<file path="src/rtl/rope_pkg.sv">
// Shared constants and types for the rope collision controller and its per-rope bounce FSM.
// Optional rope-rope overlap detection is enabled by defining ROPE_ROPE_COLLISION_EN.
package rope_pkg;

   localparam int DEF_ROPES           = 6;
   localparam int DEF_LEFT_ROPES      = 3;
   localparam int DEF_LEFT_WALL_X     = 16;
   localparam int DEF_DIVIDER_X       = 320;
   localparam int DEF_RIGHT_WALL_X    = 623;
   localparam int DEF_COOLDOWN_FRAMES = 4;

   typedef enum logic {
      ARMED    = 1'b0,
      COOLDOWN = 1'b1
   } rope_state_t;

   typedef logic signed [31:0] rope_speed_t;

   // A cooldown of zero frames still needs a one-bit counter.
   function automatic int cnt_width(input int frames);
      return (frames > 0) ? $clog2(frames + 1) : 1;
   endfunction

endpackage

</file>
<file path="src/rtl/rope_bounce_fsm.sv">
// Per-rope bounce FSM: turns one frame's accumulated hits into a single direction-toggle
// pulse, then ignores further hits for a configurable number of frames.
module rope_bounce_fsm
   import rope_pkg::*;
#(
   parameter int COOLDOWN_FRAMES = DEF_COOLDOWN_FRAMES
) (
   input  logic        clk,
   input  logic        reset,
   input  logic        i_eval,
   input  logic        i_wall_lo,
   input  logic        i_wall_hi,
   input  logic        i_rr_hit,
   input  logic        i_speed_neg,
   output logic        o_dir_toggle,
   output rope_state_t o_state
);

   localparam int               CNT_W    = cnt_width(COOLDOWN_FRAMES);
   localparam logic [CNT_W-1:0] CNT_LOAD = CNT_W'(COOLDOWN_FRAMES);
   localparam logic [CNT_W-1:0] CNT_ONE  = CNT_W'(1);

   rope_state_t      r_state;
   logic [CNT_W-1:0] r_cnt;
   logic             r_toggle;
   logic             w_toward;

   // Only a wall the rope is moving toward counts; zero speed counts as moving right.
   assign w_toward = (i_wall_lo && i_speed_neg) || (i_wall_hi && !i_speed_neg) || i_rr_hit;

   always_ff @(posedge clk or posedge reset) begin
      if (reset) begin
         r_state  <= ARMED;
         r_cnt    <= '0;
         r_toggle <= 1'b0;
      end else begin
         // NOTE: default-clearing the toggle each cycle is what limits it to a single-cycle pulse.
         r_toggle <= 1'b0;
         if (i_eval) begin
            case (r_state)
               ARMED: begin
                  if (w_toward) begin
                     r_toggle <= 1'b1;
                     r_cnt    <= CNT_LOAD;
                     r_state  <= COOLDOWN;
                  end
               end
               COOLDOWN: begin
                  if (r_cnt != '0) begin
                     r_cnt <= r_cnt - CNT_ONE;
                  end
                  if ((r_cnt == '0) || (r_cnt == CNT_ONE)) begin
                     r_state <= ARMED;
                  end
               end
               default: r_state <= ARMED;
            endcase
         end
      end
   end

   assign o_dir_toggle = r_toggle;
   assign o_state      = r_state;

endmodule

</file>
<file path="src/rtl/rope_collision_ctrl.sv">
// Per-frame rope collision controller: accumulates wall/monkey hits over a frame and evaluates
// them one cycle after startOfFrame. Define ROPE_ROPE_COLLISION_EN to add rope-rope bounces.
module rope_collision_ctrl
   import rope_pkg::*;
#(
   parameter int ROPES           = DEF_ROPES,
   parameter int LEFT_ROPES      = DEF_LEFT_ROPES,
   parameter int LEFT_WALL_X     = DEF_LEFT_WALL_X,
   parameter int DIVIDER_X       = DEF_DIVIDER_X,
   parameter int RIGHT_WALL_X    = DEF_RIGHT_WALL_X,
   parameter int COOLDOWN_FRAMES = DEF_COOLDOWN_FRAMES
) (
   input  logic                    clk,
   input  logic                    reset,
   input  logic                    startOfFrame,
   input  logic [10:0]             pixelX,
   input  logic [10:0]             pixelY,
   input  logic [ROPES-1:0]        ropeDR,
   input  logic                    monkeyDR,
   input  rope_speed_t [ROPES-1:0] SIGNED_SPEEDS,
   output logic [ROPES-1:0]        dirToggle,
   output logic [ROPES-1:0]        monkeyCollision,
   output logic                    anyMonkeyCollision
);

   localparam logic [10:0] C_LEFT_WALL  = 11'(LEFT_WALL_X);
   localparam logic [10:0] C_DIV_LO     = 11'(DIVIDER_X - 1);
   localparam logic [10:0] C_DIV        = 11'(DIVIDER_X);
   localparam logic [10:0] C_RIGHT_WALL = 11'(RIGHT_WALL_X);

   logic [ROPES-1:0]        w_lo_hit, w_hi_hit, w_monk_hit, w_speed_neg, w_rr_frm;
   logic [ROPES-1:0]        r_lo_acc, r_hi_acc, r_monk_acc;
   logic [ROPES-1:0]        r_lo_frm, r_hi_frm, r_monk_frm;
   logic [ROPES-1:0]        r_monk_out;
   logic                    r_any_monk;
   logic                    r_eval;
   rope_state_t [ROPES-1:0] w_state;
   logic                    w_unused;

   always_comb begin
      w_lo_hit    = '0;
      w_hi_hit    = '0;
      w_speed_neg = '0;
      for (int i = 0; i < ROPES; i++) begin
         w_speed_neg[i] = SIGNED_SPEEDS[i][31];
         if (i < LEFT_ROPES) begin
            w_lo_hit[i] = ropeDR[i] && (pixelX <= C_LEFT_WALL);
            w_hi_hit[i] = ropeDR[i] && (pixelX >= C_DIV_LO);
         end else begin
            w_lo_hit[i] = ropeDR[i] && (pixelX <= C_DIV);
            w_hi_hit[i] = ropeDR[i] && (pixelX >= C_RIGHT_WALL);
         end
      end
   end

   assign w_monk_hit = ropeDR & {ROPES{monkeyDR}};

   // A hit on the startOfFrame cycle is folded into the frame that is closing.
   always_ff @(posedge clk or posedge reset) begin
      if (reset) begin
         r_lo_acc   <= '0;
         r_hi_acc   <= '0;
         r_monk_acc <= '0;
         r_lo_frm   <= '0;
         r_hi_frm   <= '0;
         r_monk_frm <= '0;
         r_eval     <= 1'b0;
      end else begin
         r_eval <= startOfFrame;
         if (startOfFrame) begin
            r_lo_frm   <= r_lo_acc | w_lo_hit;
            r_hi_frm   <= r_hi_acc | w_hi_hit;
            r_monk_frm <= r_monk_acc | w_monk_hit;
            r_lo_acc   <= '0;
            r_hi_acc   <= '0;
            r_monk_acc <= '0;
         end else begin
            r_lo_acc   <= r_lo_acc | w_lo_hit;
            r_hi_acc   <= r_hi_acc | w_hi_hit;
            r_monk_acc <= r_monk_acc | w_monk_hit;
         end
      end
   end

`ifdef ROPE_ROPE_COLLISION_EN
   localparam logic [ROPES-1:0] C_LEFT_MASK = ROPES'((64'd1 << LEFT_ROPES) - 64'd1);

   logic [ROPES-1:0] w_rr_hit, r_rr_acc, r_rr_frm;

   always_comb begin
      w_rr_hit = '0;
      if ($countones(ropeDR & C_LEFT_MASK) >= 2) begin
         w_rr_hit = w_rr_hit | (ropeDR & C_LEFT_MASK);
      end
      if ($countones(ropeDR & ~C_LEFT_MASK) >= 2) begin
         w_rr_hit = w_rr_hit | (ropeDR & ~C_LEFT_MASK);
      end
   end

   always_ff @(posedge clk or posedge reset) begin
      if (reset) begin
         r_rr_acc <= '0;
         r_rr_frm <= '0;
      end else if (startOfFrame) begin
         r_rr_frm <= r_rr_acc | w_rr_hit;
         r_rr_acc <= '0;
      end else begin
         r_rr_acc <= r_rr_acc | w_rr_hit;
      end
   end

   assign w_rr_frm = r_rr_frm;
`else
   assign w_rr_frm = '0;
`endif

   always_ff @(posedge clk or posedge reset) begin
      if (reset) begin
         r_monk_out <= '0;
         r_any_monk <= 1'b0;
      end else if (r_eval) begin
         r_monk_out <= r_monk_frm;
         r_any_monk <= |r_monk_frm;
      end
   end

   for (genvar g = 0; g < ROPES; g++) begin : g_rope
      rope_bounce_fsm #(
         .COOLDOWN_FRAMES(COOLDOWN_FRAMES)
      ) u_fsm (
         .clk          (clk),
         .reset        (reset),
         .i_eval       (r_eval),
         .i_wall_lo    (r_lo_frm[g]),
         .i_wall_hi    (r_hi_frm[g]),
         .i_rr_hit     (w_rr_frm[g]),
         .i_speed_neg  (w_speed_neg[g]),
         .o_dir_toggle (dirToggle[g]),
         .o_state      (w_state[g])
      );
   end

   assign monkeyCollision    = r_monk_out;
   assign anyMonkeyCollision = r_any_monk;

   // pixelY, the speed magnitudes and the FSM states are not needed by this block's logic.
   assign w_unused = ^{pixelY, SIGNED_SPEEDS, w_state};

endmodule

</file>
<file path="config.mk">
export PLATFORM = asap7
export DESIGN_NAME = rope_collision_ctrl
export DESIGN_NICKNAME = d
export VERILOG_FILES = /design/src/rtl/rope_pkg.sv /design/src/rtl/rope_bounce_fsm.sv /design/src/rtl/rope_collision_ctrl.sv
export SDC_FILE = /design/constraint.sdc
export NUM_CORES = 1
export LEC_CHECK = 0
export BUFFER_PORTS_ARGS = -buffer_cell BUFx2_ASAP7_75t_R
export CORE_ASPECT_RATIO = 0.6
export CORE_MARGIN = 1.5
export CORE_UTILIZATION = 45
export CORNER = WC
export DETAILED_ROUTE_END_ITERATION = 6
export PLACE_DENSITY = 0.88
export SETUP_SLACK_MARGIN = 5.0
export SLEW_MARGIN = 20
export SYNTH_ARGS = -nofsm -noshare
export SYNTH_HDL_FRONTEND = slang
export SYNTH_SLANG_ARGS = --single-unit
</file>
<file path="constraint.sdc">
# times in ps, capacitances in fF
create_clock -name clk -period 1020 [get_ports clk]
set_input_delay 204 -clock clk [delete_from_list [all_inputs] [get_ports clk]]
set_output_delay 204 -clock clk [all_outputs]
set_load 5 [all_outputs]
</file>
; ---- After elaboration in Yosys (flattened, before gate mapping)
; Index checks and enable logic that the tools add are counted.
[word_totals]
ff_bits = 74
input_bits = 224
[classes]
add_sub_neg = 6
order_cmp = 4
n_eq_ne = 18
mux = 51
n_bitwise = 10
n_reduce_logical = 61
[ops]
columns = cell, n
row1 = 2-to-1 mux 3 bit, 12
row2 = case mux 3 bit (2 select lines), 6
row3 = logical AND 1 bit, 24
row4 = 2-to-1 mux 1 bit, 24
row5 = == test 3 x 1 -> 1 bit (second input constant), 6
row6 = logical NOT 3 bit, 6
row7 = 2-to-1 mux 6 bit, 3
row8 = OR 6 bit, 3
row9 = AND reduction 3 bit, 6
row10 = nonzero test 3 bit, 6
row11 = subtractor 3 x 1 -> 3 bit (second input constant), 6
row12 = logical OR 1 bit, 12
row13 = inequality test 2 x 1 -> 1 bit (second input constant), 6
row14 = inequality test 2 bit (second input constant), 6
row15 = case mux 1 bit (2 select lines), 6
row16 = greater-or-equal comparator 11 x 10 -> 1 bit (second input constant), 1
row17 = greater-or-equal comparator 11 x 9 -> 1 bit (second input constant), 1
row18 = <= comparator 11 x 5 -> 1 bit (second input constant), 1
row19 = <= comparator 11 x 9 -> 1 bit (second input constant), 1
row20 = bitwise AND 6 bit, 1
row21 = logical NOT 1 bit, 6
row22 = NOT 1 bit, 6
row23 = OR reduction 6 bit, 1

; ---- Longest topological paths before layout
; Gate-level depths: netlist of the first run.
[logic_depth]
word_depth = 6
depth_mapped = 6
ltp_nobuf = 5

; ---- Modules after synthesis
; A second synthesis of the first run with hierarchy kept.
[unflattened]
hier_cells = 373
hier_area_um2 = 56.337
[by_module_without_submodules]
columns = module, n_inst, cells_each, area_per_inst_um2, seq_area_each_um2
row1 = rope_collision_ctrl, 1, 205, 30.268, 16.680
row2 = rope_bounce_fsm, 6, 28, 4.345, 1.895

; ---- Worst setup path after synthesis of the first run
; OpenSTA, ideal clock, no wires.
[synth_timing]
kind = input to register
startpoint = input port pixelX[3]
endpoint = register r_lo_frm[4]
setup_ps = 35.4
t_arrival_ps = 445.7
path_slack_ps = 538.9
cell_stages = 5
path_buffers = 0
cell_sequence = OR4x1 OR5x1 AOI211x1 AND2x2 AO221x2
[synth_via]
elab_chain_cells = 3
[synth_rtl]
columns = item, line_no
row1 = "start, declared", rope_collision_ctrl.sv:16  ; input logic [10:0] pixelX,
row2 = <= comparator 11 x 9 -> 1 bit, rope_collision_ctrl.sv:50  ; w_lo_hit[i] = ropeDR[i] && (pixelX <= C_DIV);
row3 = logical AND 1 bit, rope_collision_ctrl.sv:50
row4 = OR 6 bit, rope_collision_ctrl.sv:71  ; r_lo_frm <= r_lo_acc | w_lo_hit;
row5 = "end signal, assigned", rope_collision_ctrl.sv:71
row6 = "end, declared", rope_collision_ctrl.sv:33  ; logic [ROPES-1:0] r_lo_frm, r_hi_frm, r_monk_frm;
; No other way between the ends.
; A chain may end at the register's enable or synchronous reset.

; ---- Final worst setup path of the first run
[layout_timing]
startpoint = register r_eval
endpoint = register g_rope[4].u_fsm.r_cnt[1]
[layout_via]
elab_chain_cells = 1
[layout_rtl]
columns = item, line_no
row1 = "start, declared", rope_collision_ctrl.sv:36  ; logic r_eval;
row2 = "start signal, assigned", rope_collision_ctrl.sv:69  ; r_eval <= startOfFrame;
row3 = AND reduction 3 bit (no source line), -
row4 = "end signal, assigned", rope_bounce_fsm.sv:50  ; r_cnt <= r_cnt - CNT_ONE;
row5 = "end, declared", rope_bounce_fsm.sv:24  ; logic [CNT_W-1:0] r_cnt;
; No other way between the ends.

==> impl_metrics.csv, run 1 <==
group,metric,value,unit
detailed_routing,wl_per_cell,1.75,um
global_routing,grt_most_used_layer,"M2",
yosys,async_flop_share,1.00,
yosys,avgSynthCellArea,0.148,um^2
detailed_routing,wirelength,914,um
worst_setup_path,startpoint_type,"register",
place,gp_congestion,0.565,
cts,cts_tree,"built",
cts,clockRootBuffer,"BUFx4",
yosys,ys.flop_type,"DFFASRHQNx1",
cts,clock-sinks,74,
global_routing,grt_util_m2,0.139,
detailed_routing,ant_nets,0,
floorplan,rows,30,
power,vdd_ir_drop_max,0.841,mV
cts,clk_pin_slew,36,ps
cts,cts_resized,0,
floorplan,core,112,um^2
worst_setup_path,worstPathArrival,582,ps
yosys,synth_cell_types,30,
place,dp_hpwl,698,um
place,dp.cells,505,
cts,postCtsSetupRepairBufs,0,
global_routing,grt_use_m3,0.110,
floorplan,dieHeight,11.3,um
cts,htree_levels,3,
timing,period_share,0.506,
timing,fmax,1.94,GHz
cts,clk_latency,94,ps
floorplan,pin_count,237,
timing,rsz0062_at_grt,"no",
worst_setup_path,path_cells,"BUFx2 > INVx1 > OA211x2 > OAI22x1 > AO21x1",
global_routing,grt_use_total,0.0602,
timing,setup_violations,0,
worst_setup_path,crit_type,"reg -> reg",
detailed_routing,viasPerCell,6.60,
layout,num-fill-cells,536,
yosys,syn_area,51.4,um^2
layout,antenna_cells,0,
power,total_power,0.187,mW
floorplan,dieArea,190,um^2
layout,finalNetCount,680,
yosys,yosysWarnings,1,
global_routing,grt_pass1_wl,1480,um
place,port_buffers,39,
detailed_routing,first_pass_iters,2,
yosys,ys_seq_area_frac,0.545,
yosys,synth.most_common_cell,"DFFASRHQNx1",
timing,skew,6.24,ps
floorplan,start_util,0.461,
hold_path,hold_class,"reg -> reg",
worst_setup_path,slowest_stage,"DFFASRHQNx1",
yosys,synth_area_leaders,"DFFASRHQNx1, INVx1, NOR2x1",
detailed_routing,drc,0,
floorplan,die_w,16.8,um
timing,hold_violations,0,
yosys,synth_seq_cells,74,
worst_setup_path,worstPathRequired,1086,ps
detailed_routing,drtIter0Drc,83,
layout,final_layout_size_suffix_gt1_frac,0.226,
cts,postCtsHoldBufs,0,
worst_setup_path,critPathCaptureType,"register",
timing,setup_tns,0,ps
cts,cts_buffers,9,
detailed_routing,route.vias.total,3440,
layout,regArea,28.1,um^2
yosys,yosys-top-cells-count,"DFFASRHQNx1, INVx1, NOR2x1",
global_routing,m4_usage,0.0328,
timing,tightest_slew,234,ps
timing,slew_headroom,0.269,
timing,min_period,516,ps
worst_setup_path,cp_max_fo,25,
layout,multi_input_area,18.7,um^2
power,power_per_cell_area,3130,mW/mm^2
timing,drv_slew,0,
run,maxCapViolCount,0,
layout,finalNonFillerCells,521,
global_routing,grt_max_degree,41,
outcome,status,"completed",
yosys,synth_top_area_frac,0.545,
global_routing,gr-total-overflow,0,
yosys,synth.largest_area_cell,"DFFASRHQNx1",
power,p_leak,484,nW
worst_setup_path,max_stage_delay,148,ps
layout,synthToLayoutAreaGrowth,16.2,%
global_routing,grt_pass1_vias,3146,
cts,ctsLongestPathBuffers,2,
yosys,synthCells,348,
==> placed cells by master (no fill, tap or decap), drive strengths merged, types with 5 or more instances in the layout <==
cell type,synthesis,routed
BUF,18,53
AO221,10,10
AND2,17,17
OAI21,6,6
NAND2,19,19
OR4,5,5
AND3,12,12
INV,73,78
OA21,14,14
DFFASRHQN,74,74
NOR2,25,25
TIEHI,1,74
AOI21,12,12
OR3,9,9
AO21,21,21
AO22,10,10
==> final cells by class <==
class                   count  share of cell area
inverters                  73              0.0539
tie cells                  74              0.0541
flip-flops and latches     74               0.469
clock inverters             5             0.00756
well taps                  60              0.0293
clock buffers              11              0.0212
repair buffers             42              0.0512
multi-input cells         182               0.314
==> logic make-up (layout without fill, tap and decap cells) <==
kind of cell           Yosys count  in the layout  share of synthesized area
AO/OA/AOI/OAI                   85             85                      0.195
buffers and inverters           91            131                     0.0893
other                            1             74                   0.000850
flip-flops                      74             74                      0.545
AND/OR/NAND/NOR                 97             97                      0.170
==> registers in the layout, summed over array words and instances, names as in the netlist <==
name	cells
g_rope.u_fsm.r_cnt	18
g_rope.u_fsm.o_dir_toggle	6
g_rope.u_fsm.o_state	6
monkeyCollision	6
r_hi_acc	6
r_hi_frm	6
r_lo_acc	6
r_lo_frm	6
r_monk_acc	6
r_monk_frm	6
anyMonkeyCollision	1
r_eval	1
==> layer usage <==
| metal | vias up | wire, um |
|---|---|---|
| M4 | 39 | 131 |
| M7 | - | 0 |
| M5 | 0 | 23 |
| M6 | 0 | 0 |
| M3 | 234 | 422 |
| M2 | 1887 | 336 |
| M1 | 1280 | - |
==> report_power, final <==
group | total, mW | internal [mW] | switching (mW)
Combinational | 0.0534 | 0.0249 | 0.0282
Sequential | 0.0898 | 0.0756 | 0.0140
Clock | 0.0441 | 0.0197 | 0.0244
==> worst paths after layout <==
path,cells after the start,slack [ps],end,from
max,5,504,g_rope[4].u_fsm.r_cnt[1]$_DFFE_PP0P_,r_eval$_DFF_PP0_
min,1,83,g_rope[0].u_fsm.r_cnt[2]$_DFFE_PP0P_,g_rope[0].u_fsm.r_cnt[2]$_DFFE_PP0P_
max reg2reg,5,504,g_rope[4].u_fsm.r_cnt[1]$_DFFE_PP0P_,r_eval$_DFF_PP0_
min reg2reg,1,83,g_rope[0].u_fsm.r_cnt[2]$_DFFE_PP0P_,g_rope[0].u_fsm.r_cnt[2]$_DFFE_PP0P_
max in group asynchronous,3,660,r_hi_frm[4]$_DFFE_PP0P_,reset
min in group asynchronous,2,147,g_rope[2].u_fsm.r_cnt[1]$_DFFE_PP0P_,reset
==> worst max-delay path: cells and delay by family, from the launching register on <==
kind	cells	cell delay, ps
AO/OA/AOI/OAI	3	148
flip-flops	1	148
buffers and inverters	2	187
==> through the flow <==
stage	worst slack [ps]	util	hold WS (ps)	instance area [um^2]
final	504	0.536	82.6	59.8
after global routing	485	0.536	84.7	59.8
after CTS	506	0.536	82.5	59.8
after detailed placement	479	0.521	83.1	58.1
after global placement	480	0.521	81.6	58.1
after floorplan	476	-	79.4	54.6
(Power assumes the default switching activity.)
==> inputs of run 2 (changes only) <==
- ABC_AREA: unset -> 1
- CORE_UTILIZATION: 45 -> 43
- PLACE_DENSITY: 0.88 -> 0.86
- clock period: 1020 -> 435 ps (I/O delays scaled with it)
==> run 2 against run 1 <==
Net effect:
- sequential cell count is the same
- count of clock-buffer cells in the layout unchanged
- clock power increased by 140%
- worst hold slack got worse by 56 ps
- sequential power increased by 140%
- via count increased by 7.9%
- clock skew decreased by 0.15 ps
- cell count increased by 17%
- synthesized area grew 14%
- combinational power grew to 3.8 times the previous value
- critical endpoint is now g_rope[3].u_fsm.r_cnt[2]$_DFFE_PP0P_
- wire length increased by 7.7%
- setup slack lost 430 ps
==> impl_metrics.csv, run 2 <==
group,metric,value,unit
outcome,status,"completed",
global_routing,grt_use_total,0.0575,
detailed_routing,m3_length,461,um
timing,tightest_slew,215,ps
global_routing,grt_max_degree,40,
global_routing,gr-total-overflow,0,
detailed_routing,route.vias.total,3711,
cts,htree_levels,3,
yosys,synth.largest_area_cell,"DFFASRHQNx1",
layout,finalNetCount,763,
run,maxCapViolCount,0,
cts,clk_pin_slew,36,ps
detailed_routing,ant_nets,0,
yosys,ys_seq_area_frac,0.480,
power,vdd_ir_drop_max,2.94,mV
layout,final_layout_size_suffix_gt1_frac,0.206,
timing,setup_violations,0,
cts,postCtsHoldBufs,0,
timing,period_share,0.840,
hold_path,hold_class,"in -> async",
worst_setup_path,slowest_stage,"DFFASRHQNx1",
yosys,ys.flop_type,"DFFASRHQNx1",
yosys,synth_top_area_frac,0.480,
floorplan,rows,32,
worst_setup_path,worstPathArrival,432,ps
yosys,synth.most_common_cell,"INVx1",
floorplan,dieArea,217,um^2
worst_setup_path,critPathCaptureType,"register",
layout,synthToLayoutAreaGrowth,15.2,%
detailed_routing,maxUsedRoutingLayer,"M5",
floorplan,start_util,0.450,
worst_setup_path,max_stage_delay,93,ps
worst_setup_path,path_buf_inv,2,
detailed_routing,wl_m2,376,um
timing,skew,6.09,ps
yosys,avgSynthCellArea,0.137,um^2
floorplan,dieHeight,12.0,um
layout,antenna_cells,0,
timing,rsz0062_at_grt,"no",
cts,cts_buffers,9,
detailed_routing,viasPerCell,6.10,
timing,hold_violations,0,
yosys,syn_area,58.4,um^2
layout,regMostFlops,"g_rope.u_fsm.r_cnt",
yosys,synth_cell_types,28,
layout,layout_commonest_cell,"INVx1",
global_routing,grt_pass1_vias,3568,
cts,clockRootBuffer,"BUFx4",
cts,clock-sinks,74,
detailed_routing,wl_per_cell,1.62,um
yosys,synth_seq_cells,74,
power,p_leak,553,nW
floorplan,core,130,um^2
cts,ctsLongestPathBuffers,2,
detailed_routing,drtIter0Drc,68,
layout,num-fill-cells,623,
power,power_per_cell_area,7790,mW/mm^2
detailed_routing,drc,0,
detailed_routing,wl_m4,101,um
cts,cts_tree,"built",
place,port_buffers,39,
timing,setup_tns,0,ps
global_routing,grt_pass1_wl,1650,um
timing,slew_headroom,0.327,
yosys,yosysWarnings,1,
timing,drv_slew,0,
detailed_routing,first_pass_iters,4,
yosys,synthCells,425,
place,dp_hpwl,787,um
cts,postCtsSetupRepairBufs,0,
worst_setup_path,path_delay_family,"simple AND/OR/NAND/NOR gates",
floorplan,pin_count,237,
place,gp_congestion,0.556,
layout,largest_register_ffs,18,
yosys,async_flop_share,1.00,
worst_setup_path,startpoint_type,"register",
layout,layout_common_cells,"INVx1, DFFASRHQNx1, TIEHIx1, NOR2x1, BUFx2",
layout,final_core_util,0.519,
power,total_power,0.524,mW
yosys,synth_area_leaders,"DFFASRHQNx1, NOR2x1, INVx1",
yosys,yosys-top-cells-count,"INVx1, DFFASRHQNx1, NOR2x1",
worst_setup_path,cp_max_fo,19,
worst_setup_path,path_cells,"BUFx2 > NOR2x2 > INVx1 > NAND2x1 > OR2x2 > NAND2x2",
timing,fmax,2.74,GHz
worst_setup_path,worstPathRequired,501,ps
worst_setup_path,crit_type,"reg -> reg",
timing,min_period,365,ps
cts,clk_latency,93,ps
cts,cts_resized,0,
floorplan,die_w,18.0,um
detailed_routing,wirelength,984,um
run 2: changes by cell type after synthesis, moves of 7 or more:
cell / before / now
OAI21x1: 6 / 28
AO221x1: 7 / 0
INVx1: 73 / 89
AO22x1: 7 / 0
AND3x1: 12 / 1
NAND2x1: 19 / 35
NOR2x1: 25 / 69
AOI21x1: 12 / 33
AND2x2: 17 / 5
run 2: final timing paths:
check,to,startpoint,cells after the start,slack [ps]
worst max-delay path,g_rope[3].u_fsm.r_cnt[2]$_DFFE_PP0P_,r_eval$_DFF_PP0_,6,70
worst min-delay path,r_lo_acc[2]$_DFF_PP0_,reset,2,27
worst max register to register,g_rope[3].u_fsm.r_cnt[2]$_DFFE_PP0P_,r_eval$_DFF_PP0_,6,70
worst min register to register,anyMonkeyCollision$_DFFE_PP0P_,anyMonkeyCollision$_DFFE_PP0P_,1,88
max in group asynchronous,r_lo_frm[3]$_DFFE_PP0P_,reset,3,271
min in group clk,r_hi_acc[5]$_DFF_PP0_,ropeDR[5],3,33
run 2: where the power goes:
part / leakage [nW] / internal (mW) / switching (mW) / total (mW)
Combinational: 353 / 0.0908 / 0.113 / 0.205
Sequential: 170 / 0.176 / 0.0381 / 0.215
Clock: 29.5 / 0.0474 / 0.0576 / 0.105
Total: 553 / 0.315 / 0.209 / 0.524
run 2: cells by family after synthesis:
| logic type | after synthesis | synth area share |
|---|---|---|
| buffers and inverters | 110 | 0.0966 |
| XOR/XNOR | 4 | 0.0110 |
| AO/OA/AOI/OAI | 103 | 0.196 |
| other | 1 | 0.000749 |
| AND/OR/NAND/NOR | 133 | 0.215 |
| flip-flops | 74 | 0.480 |
run 2: cell type report:
| type | instances | area, um^2 | area share |
|---|---|---|---|
| clock buffer | 11 | 1.30 | 0.0193 |
| tap | 64 | 1.87 | 0.0277 |
| multi-input combinational | 240 | 24.7 | 0.366 |
| tie | 74 | 3.24 | 0.0481 |
| sequential | 74 | 28.1 | 0.417 |
| clock inverter | 5 | 0.437 | 0.00650 |
| inverter | 94 | 4.23 | 0.0629 |
| timing repair buffer | 46 | 3.50 | 0.0520 |
run 2: stage by stage:
step                      setup slack [ps]  instances  hold slack (ps)  area (um^2)
final                                 69.7        608             26.7         67.3
after global routing                  54.9        608             26.1         67.3
after CTS                             68.4        608             27.3         67.3
after detailed placement              58.2        592             88.9         65.5
after global placement                64.3        592             84.6         65.5
after floorplan                       8.48        498             68.1         61.6
run 2: per-layer routing:
metal / track usage / vias up
M1: - / 1440
M2: 0.135 / 2027
M3: 0.105 / 204
M4: 0.0209 / 40
M5: 0.0223 / 0
M6: 0 / 0
M7: 0 / -
==> inputs of run 3 (changes only) <==
- clock period: 435 -> 300 ps (I/O delays scaled with it)
==> run 3 against run 2 <==
Net effect:
- clock skew is 0.81 ps higher
- largest cell class unchanged
- maximum frequency is 12% higher
- wire length is 15% higher
- first-iteration DRC count is 53% higher
- register-to-register slack worse by 96 ps
- the flow now finishes with violations (negative setup slack)
- critical path depth stayed put
- power is 67% higher
- highest routed layer unchanged
- cell count is 14% higher
==> impl_metrics.csv, run 3 (same netlist as run 2, synthesis figures left out) <==
group,metric,value,unit
floorplan,dieHeight,12.0,um
timing,rsz0062_at_grt,"yes",
floorplan,core,130,um^2
cts,clockRootBuffer,"BUFx4",
detailed_routing,drtIter0Drc,104,
power,power_frac_clock,0.191,
timing,tightest_slew,100,ps
cts,clock-sinks,74,
layout,regMostFlops,"g_rope.u_fsm.r_cnt",
global_routing,grt_max_degree,28,
layout,finalNetCount,851,
layout,final_layout_size_suffix_gt1_frac,0.336,
layout,antenna_cells,0,
power,vdd_ir_drop_max,4.98,mV
power,p_leak,700,nW
cts,cts_tree,"built",
global_routing,grt_pass1_wl,1830,um
timing,slew_headroom,0.687,
detailed_routing,wirelength,1130,um
timing,finalWorstSetupSlack,-26.5,ps
detailed_routing,drc,0,
detailed_routing,wl_per_cell,1.63,um
floorplan,pin_count,237,
layout,layout_common_cells,"BUFx2, INVx1, DFFASRHQNx1, TIEHIx1, NOR2x1",
outcome,status,"complete, but fails checks",
timing,hold_ws,7.93,ps
cts,ctsLongestPathBuffers,2,
worst_setup_path,critPathCaptureType,"register",
outcome,violations,"negative setup slack",
power,p_comb_frac,0.477,
timing,hold_violations,0,
detailed_routing,ant_nets,0,
place,gp_congestion,0.577,
global_routing,gr-total-overflow,0,
cts,clk_pin_slew,34,ps
worst_setup_path,crit_type,"reg -> reg",
timing,fmax,3.06,GHz
worst_setup_path,startpoint_type,"register",
floorplan,dieArea,217,um^2
place,dp_worst_setup_slack,-21.2,ps
layout,synthToLayoutAreaGrowth,29.4,%
worst_setup_path,worstPathArrival,388,ps
worst_setup_path,r2r_cells,6,
layout,regArea,28.1,um^2
floorplan,rows,32,
detailed_routing,route.vias.total,4101,
detailed_routing,maxUsedRoutingLayer,"M5",
layout,num-fill-cells,587,
layout,largest_register_ffs,18,
layout,final_core_util,0.583,
power,switchingPower,0.323,mW
detailed_routing,wl_m2,410,um
power,p_int,0.552,mW
place,dp_hpwl,893,um
detailed_routing,wl_m4,121,um
floorplan,die_w,18.0,um
cts,cts_buffers,9,
hold_path,hold_class,"in -> reg",
layout,multi_input_area,24.9,um^2
detailed_routing,m3_length,567,um
cts,htree_levels,3,
timing,drv_slew,0,
hold_path,whs_path_depth,3,
timing,setup_violations,28,
worst_setup_path,cp_max_fo,4,
power,power_per_cell_area,11600,mW/mm^2
timing,min_period,326,ps
global_routing,grt_pass1_vias,3961,
run,maxCapViolCount,0,
global_routing,grt_use_total,0.0644,
power,seqPwrFrac,0.332,
power,sw_frac_of_total,0.369,
place,port_buffers,39,
worst_setup_path,worstPathRequired,361,ps
detailed_routing,first_pass_iters,4,
power,total_power,0.876,mW
cts,clk_latency,92,ps
timing,period_share,1.09,
layout,layout_commonest_cell,"BUFx2",
floorplan,start_util,0.450,
detailed_routing,viasPerCell,5.90,
timing,skew,6.89,ps
## run 3: cell count changes in the layout (fill, tap and decap cells not counted), moves of 8 or more
cell	delta
BUFx2	+54
BUFx3	+25
BUFx6f	+9
INVx1	-8
INVx2	+8
## run 3: repair_timing
action	CTS	global route
hold endpoints to repair	16	0
resized for setup	25	14
hold buffers	2	0
setup buffers	13	9
pin swaps	6	11
endpoints found under the setup margin	31	38
## run 3: worst max-delay path, cell delays in order, from the launching register on
cell and delay [ps]:
DFFASRHQNx1 121, INVx1 32, OA21x2 43, OAI21x1 18, NAND2x1 32, OAI21x1 31
NAND2x2 18
## run 3: path summary, 6_finish.rpt
| kind | startpoint | to | slack [ps] |
|---|---|---|---|
| worst max-delay path | g_rope[2].u_fsm.o_state$_DFFE_PP0P_ | g_rope[2].u_fsm.r_cnt[2]$_DFFE_PP0P_ | -26 |
| worst min register to register | anyMonkeyCollision$_DFFE_PP0P_ | anyMonkeyCollision$_DFFE_PP0P_ | 87 |
| max in group asynchronous | reset | g_rope[5].u_fsm.r_cnt[2]$_DFFE_PP0P_ | 182 |
| worst min-delay path | ropeDR[5] | r_hi_frm[5]$_DFFE_PP0P_ | 8 |
| min in group asynchronous | reset | g_rope[4].u_fsm.r_cnt[2]$_DFFE_PP0P_ | 13 |
| worst max register to register | g_rope[2].u_fsm.o_state$_DFFE_PP0P_ | g_rope[2].u_fsm.r_cnt[2]$_DFFE_PP0P_ | -26 |
## run 3: area by class of cell
cell class                 instances  area share
clock buffer                      15      0.0259
inverter                          94      0.0581
multi-input combinational        240       0.330
sequential                        74       0.371
tap                               64      0.0247
tie                               74      0.0428
timing repair buffer             134       0.147
## run 3: metal layers
metal,GRT usage,vias up
M5,0.0161,0
M4,0.0241,38
M2,0.148,2212
M7,0,-
M6,0,0
M3,0.127,236
M1,-,1615
## run 3: power groups by stage
| stage | clock network, mW | registers [mW] | logic, mW |
|---|---|---|---|
| after floorplan | 0 | 0.309 | 0.268 |
| after global placement | 0 | 0.295 | 0.375 |
| after detailed placement | 0 | 0.296 | 0.387 |
| after CTS | 0.170 | 0.291 | 0.404 |
| after global routing | 0.177 | 0.294 | 0.436 |
| final | 0.167 | 0.291 | 0.418 |
## run 3: metrics by stage
step	TNS, ps	std cells	instance area, um^2
after floorplan	-196	498	61.7
after global placement	-133	656	70.7
after detailed placement	-297	656	70.7
after CTS	-278	686	74.3
after global routing	-679	695	75.6
final	-345	695	75.6
